**config.mk**
```make
export PLATFORM = asap7
export DESIGN_NAME = host_cmd_dispatcher
export DESIGN_NICKNAME = d
export VERILOG_FILES = /design/src/rtl/host_cmd_dispatcher.sv
export SDC_FILE = /design/constraint.sdc
export NUM_CORES = 1
export LEC_CHECK = 0
export ABC_AREA = 1
export BUFFER_PORTS_ARGS = -buffer_cell BUFx2_ASAP7_75t_R
export CAP_MARGIN = 20
export CORE_MARGIN = 1
export CORE_UTILIZATION = 46
export CORNER = TC
export CTS_CLUSTER_SIZE = 25
export DETAILED_ROUTE_END_ITERATION = 10
export PLACE_DENSITY = 0.77
export SYNTH_ARGS = -nofsm -noshare
export SYNTH_HDL_FRONTEND = slang
export SYNTH_SLANG_ARGS = --single-unit
export TNS_END_PERCENT = 30
```
**constraint.sdc**
```tcl
# times in ps, capacitances in fF
create_clock -name clk_i -period 241 [get_ports clk_i]
set_input_delay 24.1 -clock clk_i [delete_from_list [all_inputs] [get_ports clk_i]]
set_output_delay 24.1 -clock clk_i [all_outputs]
set_load 10 [all_outputs]
```
**src/rtl/host_cmd_dispatcher.sv**
```systemverilog
// Host command dispatcher: decodes one opcode byte from the UART while idle,
// grants the loader or debug unit, then returns a status byte over the UART.
module host_cmd_dispatcher #(
    parameter logic [7:0] CMD_LOAD = 8'h1C,
    parameter logic [7:0] CMD_RUN  = 8'hE1,
    parameter logic [7:0] CMD_STEP = 8'hE0,
    parameter logic [7:0] RSP_DONE = 8'hD0,
    parameter logic [7:0] RSP_NAK  = 8'h15
) (
    input  logic       clk_i,
    input  logic       rst_ni,
    input  logic [7:0] rx_data_i,
    input  logic       rx_ready_i,
    output logic       loader_grant_o,
    input  logic       loader_done_i,
    output logic       debug_grant_o,
    output logic       exec_mode_o,
    input  logic       debug_done_i,
    output logic [7:0] tx_data_o,
    output logic       tx_start_o,
    input  logic       tx_busy_i,
    input  logic       tx_done_i,
    output logic       busy_o
);

    typedef enum logic [2:0] {
        S_IDLE,
        S_LOAD,
        S_DEBUG,
        S_SEND,
        S_TX_WAIT
    } state_t;

    state_t     state_q, state_d;
    logic       exec_mode_q, exec_mode_d;
    logic [7:0] tx_data_q, tx_data_d;

    always_ff @(posedge clk_i or negedge rst_ni) begin
        if (!rst_ni) begin
            state_q     <= S_IDLE;
            exec_mode_q <= 1'b0;
            tx_data_q   <= 8'h00;
        end else begin
            state_q     <= state_d;
            exec_mode_q <= exec_mode_d;
            tx_data_q   <= tx_data_d;
        end
    end

    always_comb begin
        state_d     = state_q;
        exec_mode_d = exec_mode_q;
        tx_data_d   = tx_data_q;
        case (state_q)
            S_IDLE: begin
                if (rx_ready_i) begin
                    if (rx_data_i == CMD_LOAD) begin
                        state_d = S_LOAD;
                    end else if (rx_data_i == CMD_RUN) begin
                        state_d     = S_DEBUG;
                        exec_mode_d = 1'b1;
                    end else if (rx_data_i == CMD_STEP) begin
                        state_d     = S_DEBUG;
                        exec_mode_d = 1'b0;
                    end else begin
                        state_d   = S_SEND;
                        tx_data_d = RSP_NAK;
                    end
                end
            end
            S_LOAD: begin
                if (loader_done_i) begin
                    state_d   = S_SEND;
                    tx_data_d = RSP_DONE;
                end
            end
            S_DEBUG: begin
                // Clear the mode with the grant so exec_mode_o never outlives it.
                if (debug_done_i) begin
                    state_d     = S_SEND;
                    tx_data_d   = RSP_DONE;
                    exec_mode_d = 1'b0;
                end
            end
            S_SEND: begin
                if (!tx_busy_i) state_d = S_TX_WAIT;
            end
            S_TX_WAIT: begin
                if (tx_done_i) state_d = S_IDLE;
            end
            default: state_d = S_IDLE;
        endcase
    end

    assign loader_grant_o = (state_q == S_LOAD);
    assign debug_grant_o  = (state_q == S_DEBUG);
    assign exec_mode_o    = exec_mode_q;
    assign tx_data_o      = tx_data_q;
    assign tx_start_o     = (state_q == S_SEND) && !tx_busy_i;
    assign busy_o         = (state_q != S_IDLE);

endmodule
```
* Yosys cells after proc, flatten, opt, wreduce, memory -nomap -nowiden
Index checks and enable logic that the tools add are counted.
** Cells by class
- Equal/unequal tests :: 16
- Muxes and demuxes :: 22
- Reduce and logical (&&, ||, !) cells :: 9
** Operators with widths (number)
- 8-bit two-way mux :: 6
- 8-bit one-hot mux with 3 select lines :: 1
- 8-bit == test, second input constant :: 2
- 3-bit two-way mux :: 5
- 3-bit one-hot mux with 5 select lines :: 1
- 2-bit inequality test, second input constant :: 6
- 5-bit AND reduction :: 2
- 8-bit by 5-bit == test with 1-bit output, second input constant :: 1
- 1-bit two-way mux :: 7
- 7-bit AND reduction :: 1
- 3-bit by 2-bit == test with 1-bit output, second input constant :: 2
- 3-bit nonzero test :: 2
- 2-bit by 1-bit inequality test with 1-bit output, second input constant :: 2
- 3-bit by 1-bit == test with 1-bit output, second input constant :: 1
- 3-bit == test, second input constant :: 1
- 3-bit zero test :: 1
- 3-bit inequality test, second input constant :: 1
- 2-bit two-way mux :: 1
- 1-bit one-hot mux with 2 select lines :: 1
- 2-bit nonzero test :: 1
- 1-bit logical AND :: 1
- 1-bit zero test :: 1
** Word-level totals
- Bits in registers :: 12
- Output and inout port bits :: 13
- Logic and storage cells :: 50

* Logic depth before layout (Yosys ltp)
Gate-level depths: netlist of run 1.
- Word-level depth :: 6
- Gate-level depth with buffers :: 8
- Gate-level depth less buffers :: 8

* Least setup slack after synthesis of run 1
Ideal clock, no wire load.
- Path kind :: register to register
- Start point :: register state_q[2]
- End point :: register tx_data_q[2] (netlist: tx_data_o[2])
- Setup time :: 23.4 ps
- Arrival :: 234.5 ps
- Data required time :: 217.6 ps
- Path slack :: -16.9 ps
- Stages on the path, launching flop included :: 8
- Path buffers :: 0
- Cell sequence :: DFFASRHQNx1 NAND2x2 NOR2x2 NOR2x2 INVx2 AOI21x1 OAI21x1 NAND2x1
** Between the ends
- Longest elaborated chain between the ends :: 3
- Elaborated cells on any way between the ends :: 12
- Those cells by class :: eq/ne: 8; mux: 1; reduce/logical: 3
** RTL lines
- from (decl) :: line 34 : state_t state_q, state_d;
- from (signal assigned) :: line 44 : state_q <= state_d;
- 3-bit by 2-bit == test with 1-bit output *
- named net debug_grant_o :: line 16 : output logic debug_grant_o,
- 2-bit by 1-bit inequality test with 1-bit output (no source line) / 3-bit nonzero test (equally long branches)
- 7-bit AND reduction (no source line)
- to (signal assigned) :: line 46 : tx_data_q <= tx_data_d;
- to (decl) :: line 36 : logic [7:0] tx_data_q, tx_data_d;
Mark *: on every way through the listed nets, which the timed path passes. The rest lies on a longest branch.
A chain may end at the register's enable or synchronous reset.

* Worst setup path in the final report of run 1
- Start point :: register state_q[0]
- End point :: register tx_data_q[6] (netlist: tx_data_o[6])
** Between the ends
- Longest elaborated chain between the ends :: 3
- Elaborated cells on any way between the ends :: 12
- Those cells by class :: eq/ne: 8; mux: 1; reduce/logical: 3
** RTL lines
- 3-bit by 2-bit == test with 1-bit output, or another cell as far along :: line 54 : case (state_q)
- 2-bit by 1-bit inequality test with 1-bit output (no source line), or another cell as far along
- 7-bit AND reduction (no source line)
Parallel ways exist; a longest one is shown, timed or not.

==> reports/summary.txt, run 1 <==
filler instances - 132
CP arrival - 260 ps
area of the multi-input gates - 7.28 µm²
final slew viol count - 0
synth unique cells - 21
Yosys reg bits - 7
Antenna Nets Post-Route - 0
Final #Nets - 152
fin util - 70.7%
H-tree level count - 1
CTS tree - done
CP max FO - 4
Clock Sinks - 7
core area - 22.1 µm²
syn avg cell area - 0.115 µm²
Worst-Margin Slew - 58.7 ps
RSZ-0062 raised after global routing - yes
synthesized cell area - 10.8 µm²
GRT overflow - 0
Max-slew headroom - 81.7%
cts bufs inserted - 3
Hold Path Class - primary input to asynchronous set/reset pin
minimum clock period - 240 ps
Final Hold Viols - 0
Area contributors post-synth - DFFASRHQNx1 25%, NOR2x1 12%, NAND2x1 11%, NAND3x1 7.4%, AOI21x1 6.5%
vias per cell - 4.82
post-place instance area - 13.7 µm²
clock latency on the worst-skew pair - 36 ps
Routed WL - 189 µm
Syn. warnings - 1
ratio of cells with drive above 1 in the final layout - 41.9%
antenna cells - 0
drt pass-1 iters - 2
routed via count - 819
top-area cell type share of the netlist area - 24.6%
Setup crit start kind - flip-flop
Register-to-Register Path Depth - 7
setup violators final - 0
Initial Util - 48.8%
Die Width - 6.84 µm
clock tree buffer depth - 2
Final period util - 99.6%
Top FF cell, synth - DFFASRHQNx1
Post-Synthesis Cells - 94
maximum number of pins on one net before global-route repair - 8
initial DRC count - 14
Max Fclk - 4170 MHz
Die Ht - 6.84 µm
asr flop ratio synth - 100%
Synth area leader - DFFASRHQNx1
Remaining DRCs - 0
full die area - 46.8 µm²
Clock Skews - 1.82 ps
CP endpoint kind - flip-flop
detailed placement HPWL - 168 µm
Port Buf Inserts - 24
R2R Path End - tx_data_o[6]
Crit Reg-Reg Startpoint - state_q[0]
Worst VDD drop - 11.3 mV
first-pass GRT wire length - 301 µm
IO Pins - 28
status - finished, final reports clean
Reg area - 2.65 µm²
Data required, critical path - 261 ps
Routed wire per std cell - 1.11 µm
Lkg Pwr - 0.0110 µW
synthesis-to-layout area growth - 44.6%
Placement Rows - 17
power per cell area - 31,300 mW/mm²
MaxCap Viol Count - 0
design area - 15.6 µm²
root buf cell - BUFx2
register-to-register setup slack - 1 ps
post-synthesis sequential area ratio - 24.6%
CTS clk-pin slew, worst paths - 14 ps
vias in the first global route - 842
GRT Overall Usage - 5.23%
critical path type - flip-flop to flip-flop
GP Congestion - 0.497
[synth_stat cells, types with 2 or more instances]
master / instances
NOR2x2: 2
NOR3x1: 4
AND2x2: 3
NAND3x1: 5
BUFx2: 5
NOR2x1: 15
AND3x1: 2
AO21x1: 3
INVx2: 2
INVx1: 14
OAI21x1: 5
NAND2x1: 14
DFFASRHQNx1: 7
AOI21x1: 6
[repair_timing]
action,in CTS,in global routing
hold buffers,2,0
setup buffers,4,3
endpoints found under the hold margin,7,0
gates resized for setup,12,3
setup endpoints to repair,7,10
pin swaps,2,3
[critical path: stages (launching register included)]
cell and delay (ps):
DFFASRHQNx1 78, NAND2x2 25, BUFx3 28, NOR3x2 19, NOR2x1 20, NAND2x2 22, NOR3x1 19, NOR2x1 12
[worst max-delay path by stage]
stage          startpoint            to  slack (ps)
6_report       state_q[0]  tx_data_o[6]           1
5_1_grt        state_q[0]  tx_data_o[2]          -8
4_1_cts        state_q[0]        busy_o          -7
3_5_place_dp   state_q[0]  tx_data_o[6]          -8
3_3_place_gp   state_q[0]  tx_data_o[6]          -6
2_1_floorplan  state_q[2]  tx_data_o[2]         -17
[cell type report]
| cell class | count | share of cell area (%) |
|---|---|---|
| multi-input cells | 62 | 46.7 |
| tie cells | 10 | 2.81 |
| inverters | 18 | 5.80 |
| well taps | 34 | 6.36 |
| flip-flops and latches | 7 | 17.0 |
| repair buffers | 35 | 19.5 |
| clock buffers | 4 | 1.87 |
[cells in the final DEF (no fill, tap or decap), types with 3 or more instances in the layout]
cell,n
NAND2x1,13
AND2x2,3
BUFx2,26
INVx1,13
NOR2x1,14
AOI21x1,6
NOR2x2,3
NAND3x1,5
BUFx3,10
NOR3x2,3
AO21x1,3
INVx2,3
DFFASRHQNx1,7
OAI21x1,5
TIELOx1,3
TIEHIx1,7
[metrics by stage]
stage / hold slack [ps] / TNS, ps / cells / worst slack [ps] / total power (µW)
finish: 13.2 / 0 / 170 / 1.07 / 487
global route: 12.1 / -47.3 / 170 / -8.38 / 505
global placement: 22.9 / -6.01 / 157 / -6.01 / 389
CTS: 13.0 / -26.5 / 167 / -7.26 / 467
detailed placement: 22.7 / -11.1 / 157 / -7.72 / 392
floorplan: 2.94 / -40.1 / 102 / -16.9 / 345
[report_power, final]
part           switching (µW)  internal, µW  total [µW]  leakage (µW)
clock network            11.6          16.7        28.3      0.000273
logic                     251           143         394       0.00953
registers                10.8          54.0        64.8       0.00124
total                     274           214         487        0.0110
[state kept, by name, indices dropped and copies added (netlist names)]
register and cells:
state_q 3, tx_data_o 3, exec_mode_o 1
[per-layer routing]
layer | routed length (µm) | vias to the layer above | track usage (%)
M1 | - | 353 | -
M2 | 59 | 415 | 9.53
M3 | 97 | 38 | 11.1
M4 | 22 | 13 | 3.15
M5 | 9 | 0 | 1.76
M6 | 0 | 0 | 0
M7 | 0 | - | 0
[logic make-up after synthesis]
logic type,share of synthesized area (%)
compound gates,14.3
buf+inv,11.6
flops,24.6
other cells,0.812
simple gates,48.6
Power figures use the tool's default switching activity.
==> run 2: changes to the inputs <==
--- a/config.mk
+++ b/config.mk
@@ -6,6 +6,7 @@
 export NUM_CORES = 1
 export LEC_CHECK = 0
 export ABC_AREA = 1
+export ABC_CLOCK_PERIOD_IN_PS = 241
 export BUFFER_PORTS_ARGS = -buffer_cell BUFx2_ASAP7_75t_R
 export CAP_MARGIN = 20
 export CORE_MARGIN = 1
@@ -14,6 +15,7 @@
 export CTS_CLUSTER_SIZE = 25
 export DETAILED_ROUTE_END_ITERATION = 10
 export PLACE_DENSITY = 0.77
+export SETUP_SLACK_MARGIN = 30.0
 export SYNTH_ARGS = -nofsm -noshare
 export SYNTH_HDL_FRONTEND = slang
 export SYNTH_SLANG_ARGS = --single-unit
==> reports/summary.txt, run 2 (synthesis results as in run 1) <==
critical path type - flip-flop to flip-flop (unchanged)
IO Pins - 28 (unchanged)
clock latency on the worst-skew pair - 36 ps (about the same)
final slew viol count - 0 (unchanged)
Max Fclk - 4140 MHz (was 4170 MHz)
MaxCap Viol Count - 0 (unchanged)
GP Congestion - 0.497 (unchanged)
Remaining DRCs - 0 (unchanged)
Initial Util - 48.8% (unchanged)
H-tree level count - 1 (unchanged)
Placement Rows - 17 (unchanged)
setup violators final - 1 (was 0)
CTS tree - done (unchanged)
WL M3 - 104 µm (was 97 µm)
Routed wire per std cell - 1.16 µm (was 1.11 µm)
wire length on M2 - 62 µm (was 59 µm)
RSZ-0062 raised after global routing - yes (unchanged)
Logic pwr share - 81.8% (was 80.9%)
antenna cells - 0 (unchanged)
CP arrival - 259 ps (was 260 ps)
detailed placement HPWL - 168 µm (unchanged)
status - complete, but fails checks (was finished, final reports clean)
minimum clock period - 241 ps (was 240 ps)
power per cell area - 31,600 mW/mm² (was 31,300 mW/mm²)
Routed WL - 199 µm (was 189 µm)
Max-slew headroom - 81.4% (was 81.7%)
M4 WL post-DR - 22 µm (unchanged)
CP max FO - 6 (was 4)
filler instances - 127 (was 132)
failing checks - setup timing
R2R Path End - state_q[1] (was tx_data_o[6])
Register-to-Register Path Depth - 6 (was 7)
Die Width - 6.84 µm (unchanged)
Worst VDD drop - 12.5 mV (was 11.3 mV)
Setup crit start kind - flip-flop (unchanged)
register-to-register setup slack - -0.3 ps (was 1 ps)
Net Sw Frac - 55.1% (was 56.2%)
Pwr Total - 514 µW (was 487 µW)
clock share of power - 5.5% (was 5.8%)
Die Ht - 6.84 µm (unchanged)
vias in the first global route - 892 (was 842)
ratio of cells with drive above 1 in the final layout - 44.2% (was 41.9%)
Fin Hold WS - 13.1 ps (was 13.2 ps)
Antenna Nets Post-Route - 0 (unchanged)
cts bufs inserted - 3 (unchanged)
Crit Reg-Reg Startpoint - state_q[0] (unchanged)
Clock Skews - 1.81 ps (was 1.82 ps)
root buf cell - BUFx2 (unchanged)
CP endpoint kind - flip-flop (unchanged)
P_int - 231 µW (was 214 µW)
GRT Overall Usage - 5.63% (was 5.23%)
drt pass-1 iters - 2 (unchanged)
GRT overflow - 0 (unchanged)
final std cells w/o fill - 172 (was 170)
Clock Sinks - 7 (unchanged)
routed via count - 858 (was 819)
CTS clk-pin slew, worst paths - 14 ps (about the same)
full die area - 46.8 µm² (unchanged)
sequential fraction of design power - 12.6% (was 13.3%)
Port Buf Inserts - 24 (unchanged)
commonest non-fill, non-tap cell in the layout - BUFx2 (unchanged)
PnR worst setup slack - -0.320 ps (was 1.07 ps)
Final #Nets - 154 (was 152)
initial DRC count - 12 (was 14)
Lkg Pwr - 0.0121 µW (was 0.0110 µW)
Data required, critical path - 259 ps (was 261 ps)
vias per cell - 4.99 (was 4.82)
Final Hold Viols - 0 (unchanged)
Hold Path Class - primary input to asynchronous set/reset pin (unchanged)
first-pass GRT wire length - 326 µm (was 301 µm)
Post-Place Cells - 157 (unchanged)
clock tree buffer depth - 2 (unchanged)
Final period util - 100% (was 99.6%)
Worst-Margin Slew - 59.5 ps (was 58.7 ps)
synthesis-to-layout area growth - 50.7% (was 44.6%)
maximum number of pins on one net before global-route repair - 8 (unchanged)
core area - 22.1 µm² (unchanged)
sw power - 283 µW (was 274 µW)
most frequent cells in the layout - 26 x BUFx2, 13 x INVx1, 13 x NOR2x1, 13 x NAND2x1, 10 x BUFx3 (was 26 x BUFx2, 14 x NOR2x1, 13 x INVx1, 13 x NAND2x1, 10 x BUFx3)
## run 2: cell type report
cell class              instances  area (µm²)  area share, %
well taps                      34       0.991           6.10
multi-input cells              62        7.52           46.3
tie cells                      10       0.437           2.69
clock buffers                   4       0.292           1.80
repair buffers                 37        3.44           21.2
inverters                      18       0.904           5.57
flip-flops and latches          7        2.65           16.3
## run 2: power groups by stage
stage                     clock network (µW)  registers (µW)  logic (µW)
after global placement                     0            66.4         322
final                                   28.4            65.0         420
after CTS                               28.4            64.9         392
after floorplan                            0            69.2         276
after global routing                    30.0            65.8         436
after detailed placement                   0            67.1         324
## run 2: worst max-delay path, stage by stage (launching register included)
cell	delay, ps
DFFASRHQNx1	80
NAND2x2	39
BUFx6f	26
NOR3x2	17
NOR3x2	28
NAND3x1	16
NAND2x1	14
## run 2: per-stage QoR
step	utilization (%)	cell area (µm²)	setup TNS (ps)	setup WS, ps
5_1_grt	73.6	16.2	-46.2	-8.20
6_report	73.6	16.2	-0.320	-0.320
2_1_floorplan	-	11.1	-40.1	-16.9
3_3_place_gp	62.0	13.7	-6.01	-6.01
3_5_place_dp	62.0	13.7	-11.1	-7.72
4_1_cts	71.0	15.7	-26.5	-7.26
## run 2: how the worst max path moves through the flow
stage | startpoint | to
after floorplan | state_q[2] | tx_data_o[2]
after global placement | state_q[0] | tx_data_o[6]
after detailed placement | state_q[0] | tx_data_o[6]
after CTS | state_q[0] | busy_o
after global routing | state_q[0] | tx_data_o[2]
final | state_q[0] | state_q[1]
## run 2: routing by layer
metal  global-route usage (%)  vias up  part of all wire [%]
M6                          0        0                     0
M7                          0        -                     0
M4                       3.15       13                    11
M3                       12.4       46                    52
M1                          -      357                     -
M2                       10.5      442                    31
M5                       1.27        0                   4.5
## run 2: repair_timing
action | CTS | global route
setup buffers | 5 | 4
resized for setup | 19 | 3
endpoints found under the hold margin | 7 | 0
pin swaps | 4 | 15
hold buffers | 2 | 0
endpoints found under the setup margin | 10 | 10
==> run 3: changes to the inputs <==
--- a/config.mk
+++ b/config.mk
@@ -5,17 +5,16 @@
 export SDC_FILE = /design/constraint.sdc
 export NUM_CORES = 1
 export LEC_CHECK = 0
-export ABC_AREA = 1
 export ABC_CLOCK_PERIOD_IN_PS = 241
 export BUFFER_PORTS_ARGS = -buffer_cell BUFx2_ASAP7_75t_R
 export CAP_MARGIN = 20
 export CORE_MARGIN = 1
-export CORE_UTILIZATION = 46
+export CORE_UTILIZATION = 43
 export CORNER = TC
 export CTS_CLUSTER_SIZE = 25
 export DETAILED_ROUTE_END_ITERATION = 10
-export PLACE_DENSITY = 0.77
-export SETUP_SLACK_MARGIN = 30.0
+export PLACE_DENSITY = 0.75
+export SETUP_SLACK_MARGIN = 10.0
 export SYNTH_ARGS = -nofsm -noshare
 export SYNTH_HDL_FRONTEND = slang
 export SYNTH_SLANG_ARGS = --single-unit
==> reports/summary.txt, run 3 <==
antenna cells - 0 (unchanged)
fin util - 66.2% (was 73.6%)
Die Ht - 6.49 µm (was 6.84 µm)
status - complete, but fails checks (unchanged)
Max-slew headroom - 80.9% (was 81.4%)
root buf cell - BUFx2 (unchanged)
Die Width - 6.49 µm (was 6.84 µm)
vias in the first global route - 787 (was 892)
M4 WL post-DR - 15 µm (was 22 µm)
synthesized cell area - 8.68 µm² (was 10.8 µm²)
routed via count - 752 (was 858)
Hold Path Class - primary input to asynchronous set/reset pin (unchanged)
CP arrival - 277 ps (was 259 ps)
CTS clk-pin slew, worst paths - 14 ps (about the same)
top-count cell post-synth - INVx1 (was NOR2x1)
ratio of cells with drive above 1 in the final layout - 50.4% (was 44.2%)
top post-synthesis cells by count - 13 x INVx1, 7 x DFFASRHQNx1, 6 x BUFx2, 6 x NOR2x1 (was 15 x NOR2x1, 14 x INVx1, 14 x NAND2x1)
syn avg cell area - 0.119 µm² (was 0.115 µm²)
final std cells w/o fill - 145 (was 172)
Clock Sinks - 7 (unchanged)
Data required, critical path - 271 ps (was 259 ps)
DP Worst Slack - -0.488 ps (was -7.72 ps)
Worst-Margin Slew - 61.0 ps (was 59.5 ps)
Area contributors post-synth - DFFASRHQNx1 31%, INVx1 6.6%, NOR2x1 6.1%, BUFx2 5.0%, AND2x2 4.0% (was DFFASRHQNx1 25%, NOR2x1 12%, NAND2x1 11%, NAND3x1 7.4%, AOI21x1 6.5%)
Clock Skews - 1.75 ps (was 1.81 ps)
Synth area leader - DFFASRHQNx1 (unchanged)
vias per cell - 5.19 (was 4.99)
Final #Nets - 129 (was 154)
wire length on M2 - 69 µm (was 62 µm)
Post-Place Cells - 135 (was 157)
GRT Overall Usage - 5.72% (was 5.63%)
Initial Util - 45.3% (was 48.8%)
Routed WL - 183 µm (was 199 µm)
Final period util - 102% (was 100%)
WL M3 - 88 µm (was 104 µm)
RSZ-0062 raised after global routing - yes (unchanged)
Max Fclk - 4060 MHz (was 4140 MHz)
filler instances - 121 (was 127)
most frequent cells in the layout - 26 x BUFx2, 11 x INVx1, 10 x BUFx3, 7 x DFFASRHQNx1, 7 x TIEHIx1 (was 26 x BUFx2, 13 x INVx1, 13 x NOR2x1, 13 x NAND2x1, 10 x BUFx3)
IO Pins - 28 (unchanged)
synth unique cells - 27 (was 21)
Final Hold Viols - 0 (unchanged)
Antenna Nets Post-Route - 0 (unchanged)
drt pass-1 iters - 2 (unchanged)
final slew viol count - 0 (unchanged)
PnR worst setup slack - -5.21 ps (was -0.320 ps)
Remaining DRCs - 0 (unchanged)
first-pass GRT wire length - 314 µm (was 326 µm)
Worst VDD drop - 7.83 mV (was 12.5 mV)
Max Used Layer - M5 (unchanged)
Top FF cell, synth - DFFASRHQNx1 (unchanged)
CP endpoint kind - flip-flop (unchanged)
GRT overflow - 0 (unchanged)
full die area - 42.1 µm² (was 46.8 µm²)
maximum number of pins on one net before global-route repair - 14 (was 8)
Setup crit start kind - flip-flop (unchanged)
Lkg Pwr - 0.00975 µW (was 0.0121 µW)
post-synthesis sequential area ratio - 30.6% (was 24.6%)
initial DRC count - 3 (was 12)
setup violators final - 3 (was 1)
GP Congestion - 0.471 (was 0.497)
H-tree level count - 1 (unchanged)
CP max FO - 4 (was 6)
Syn. warnings - 1 (unchanged)
Port Buf Inserts - 24 (unchanged)
clock tree buffer depth - 2 (unchanged)
commonest non-fill, non-tap cell in the layout - BUFx2 (unchanged)
cts bufs inserted - 3 (unchanged)
CTS tree - done (unchanged)
minimum clock period - 246 ps (was 241 ps)
top-area cell type share of the netlist area - 30.6% (was 24.6%)
asr flop ratio synth - 100% (unchanged)
Post-Synthesis Cells - 73 (was 94)
core area - 19.1 µm² (was 22.1 µm²)
Reg area - 2.65 µm² (unchanged)
area of the multi-input gates - 4.69 µm² (was 7.52 µm²)
power per cell area - 29,600 mW/mm² (was 31,600 mW/mm²)
Register-to-Register Path Depth - 5 (was 6)
Yosys reg bits - 7 (unchanged)
critical path type - flip-flop to flip-flop (unchanged)
detailed placement HPWL - 154 µm (was 168 µm)
failing checks - setup timing (unchanged)
clock latency on the worst-skew pair - 36 ps (about the same)
Placement Rows - 16 (was 17)
Routed wire per std cell - 1.26 µm (was 1.16 µm)
MaxCap Viol Count - 0 (unchanged)
synthesis-to-layout area growth - 46.1% (was 50.7%)
-- run 3: cell count changes after synthesis, sizes merged, moves of 3 or more --
cell	change
NOR2	-11
NAND3	-4
OR5	+3
OA21	+3
NOR3	-4
BUF	+3
AOI21	-4
INV	-5
OR4	+3
OAI21	-5
NAND2	-13
-- run 3: final timing paths --
check	startpoint	end	slack, ps
worst max-delay path	state_q[0]	tx_data_o[6]	-5
worst min-delay path	rst_ni	state_q[0]	12
worst max register to register	state_q[0]	tx_data_o[6]	-5
worst min register to register	tx_data_o[2]	tx_data_o[2]	59
max in group asynchronous	rst_ni	tx_data_o[4]	214
min in group clk_i	tx_done_i	state_q[2]	16
-- run 3: logic make-up after synthesis --
kind of cell | after synthesis | share of synthesized area (%)
compound gates | 14 | 18.5
xor+xnor | 1 | 1.85
buf+inv | 21 | 15.0
flops | 7 | 30.6
other cells | 2 | 1.01
simple gates | 28 | 33.1
-- run 3: through the flow --
step | hold WS [ps] | setup TNS, ps | cell area (µm²) | power (µW)
after detailed placement | 22.7 | -0.488 | 11.6 | 315
final | 12.3 | -9.13 | 12.7 | 375
after global placement | 22.8 | 0 | 11.6 | 313
after global routing | 14.2 | -33.2 | 12.7 | 388
after floorplan | 2.94 | -27.2 | 9.04 | 273
after CTS | 12.5 | -4.39 | 12.5 | 364
-- run 3: cell type report --
class | instances | area share [%]
clock buffers | 4 | 2.30
inverters | 13 | 4.72
multi-input cells | 43 | 37.1
flip-flops and latches | 7 | 20.9
well taps | 32 | 7.36
tie cells | 10 | 3.45
repair buffers | 36 | 24.2
-- run 3: power breakdown --
part           internal [µW]  leakage, µW  total [µW]  switching, µW
Sequential              47.9      0.00123        56.0           8.14
Clock                   16.7     0.000273        28.6           11.9
Combinational            131      0.00824         291            159
Total                    196      0.00975         375            179
-- run 3: per-layer routing --
metal,vias to the layer above,global-route usage (%)
M2,388,11.3
M1,313,-
M5,0,3.59
M7,-,0
M6,0,0
M3,39,11.3
M4,12,2.00
-- run 3: critical path, stage by stage, from the launching register on --
cell and delay [ps]:
DFFASRHQNx1 74, BUFx3 30, AND2x4 19, OA211x2 37
OR5x1 46, AO32x1 34
-- run 3: timing repair --
item                                    4_1_cts  5_1_grt
endpoints found under the hold margin         7        0
hold buffers                                  2        0
endpoints found under the setup margin        7        9
resized for setup                             7        5
setup buffers                                 3        1
pin swaps                                     1        1
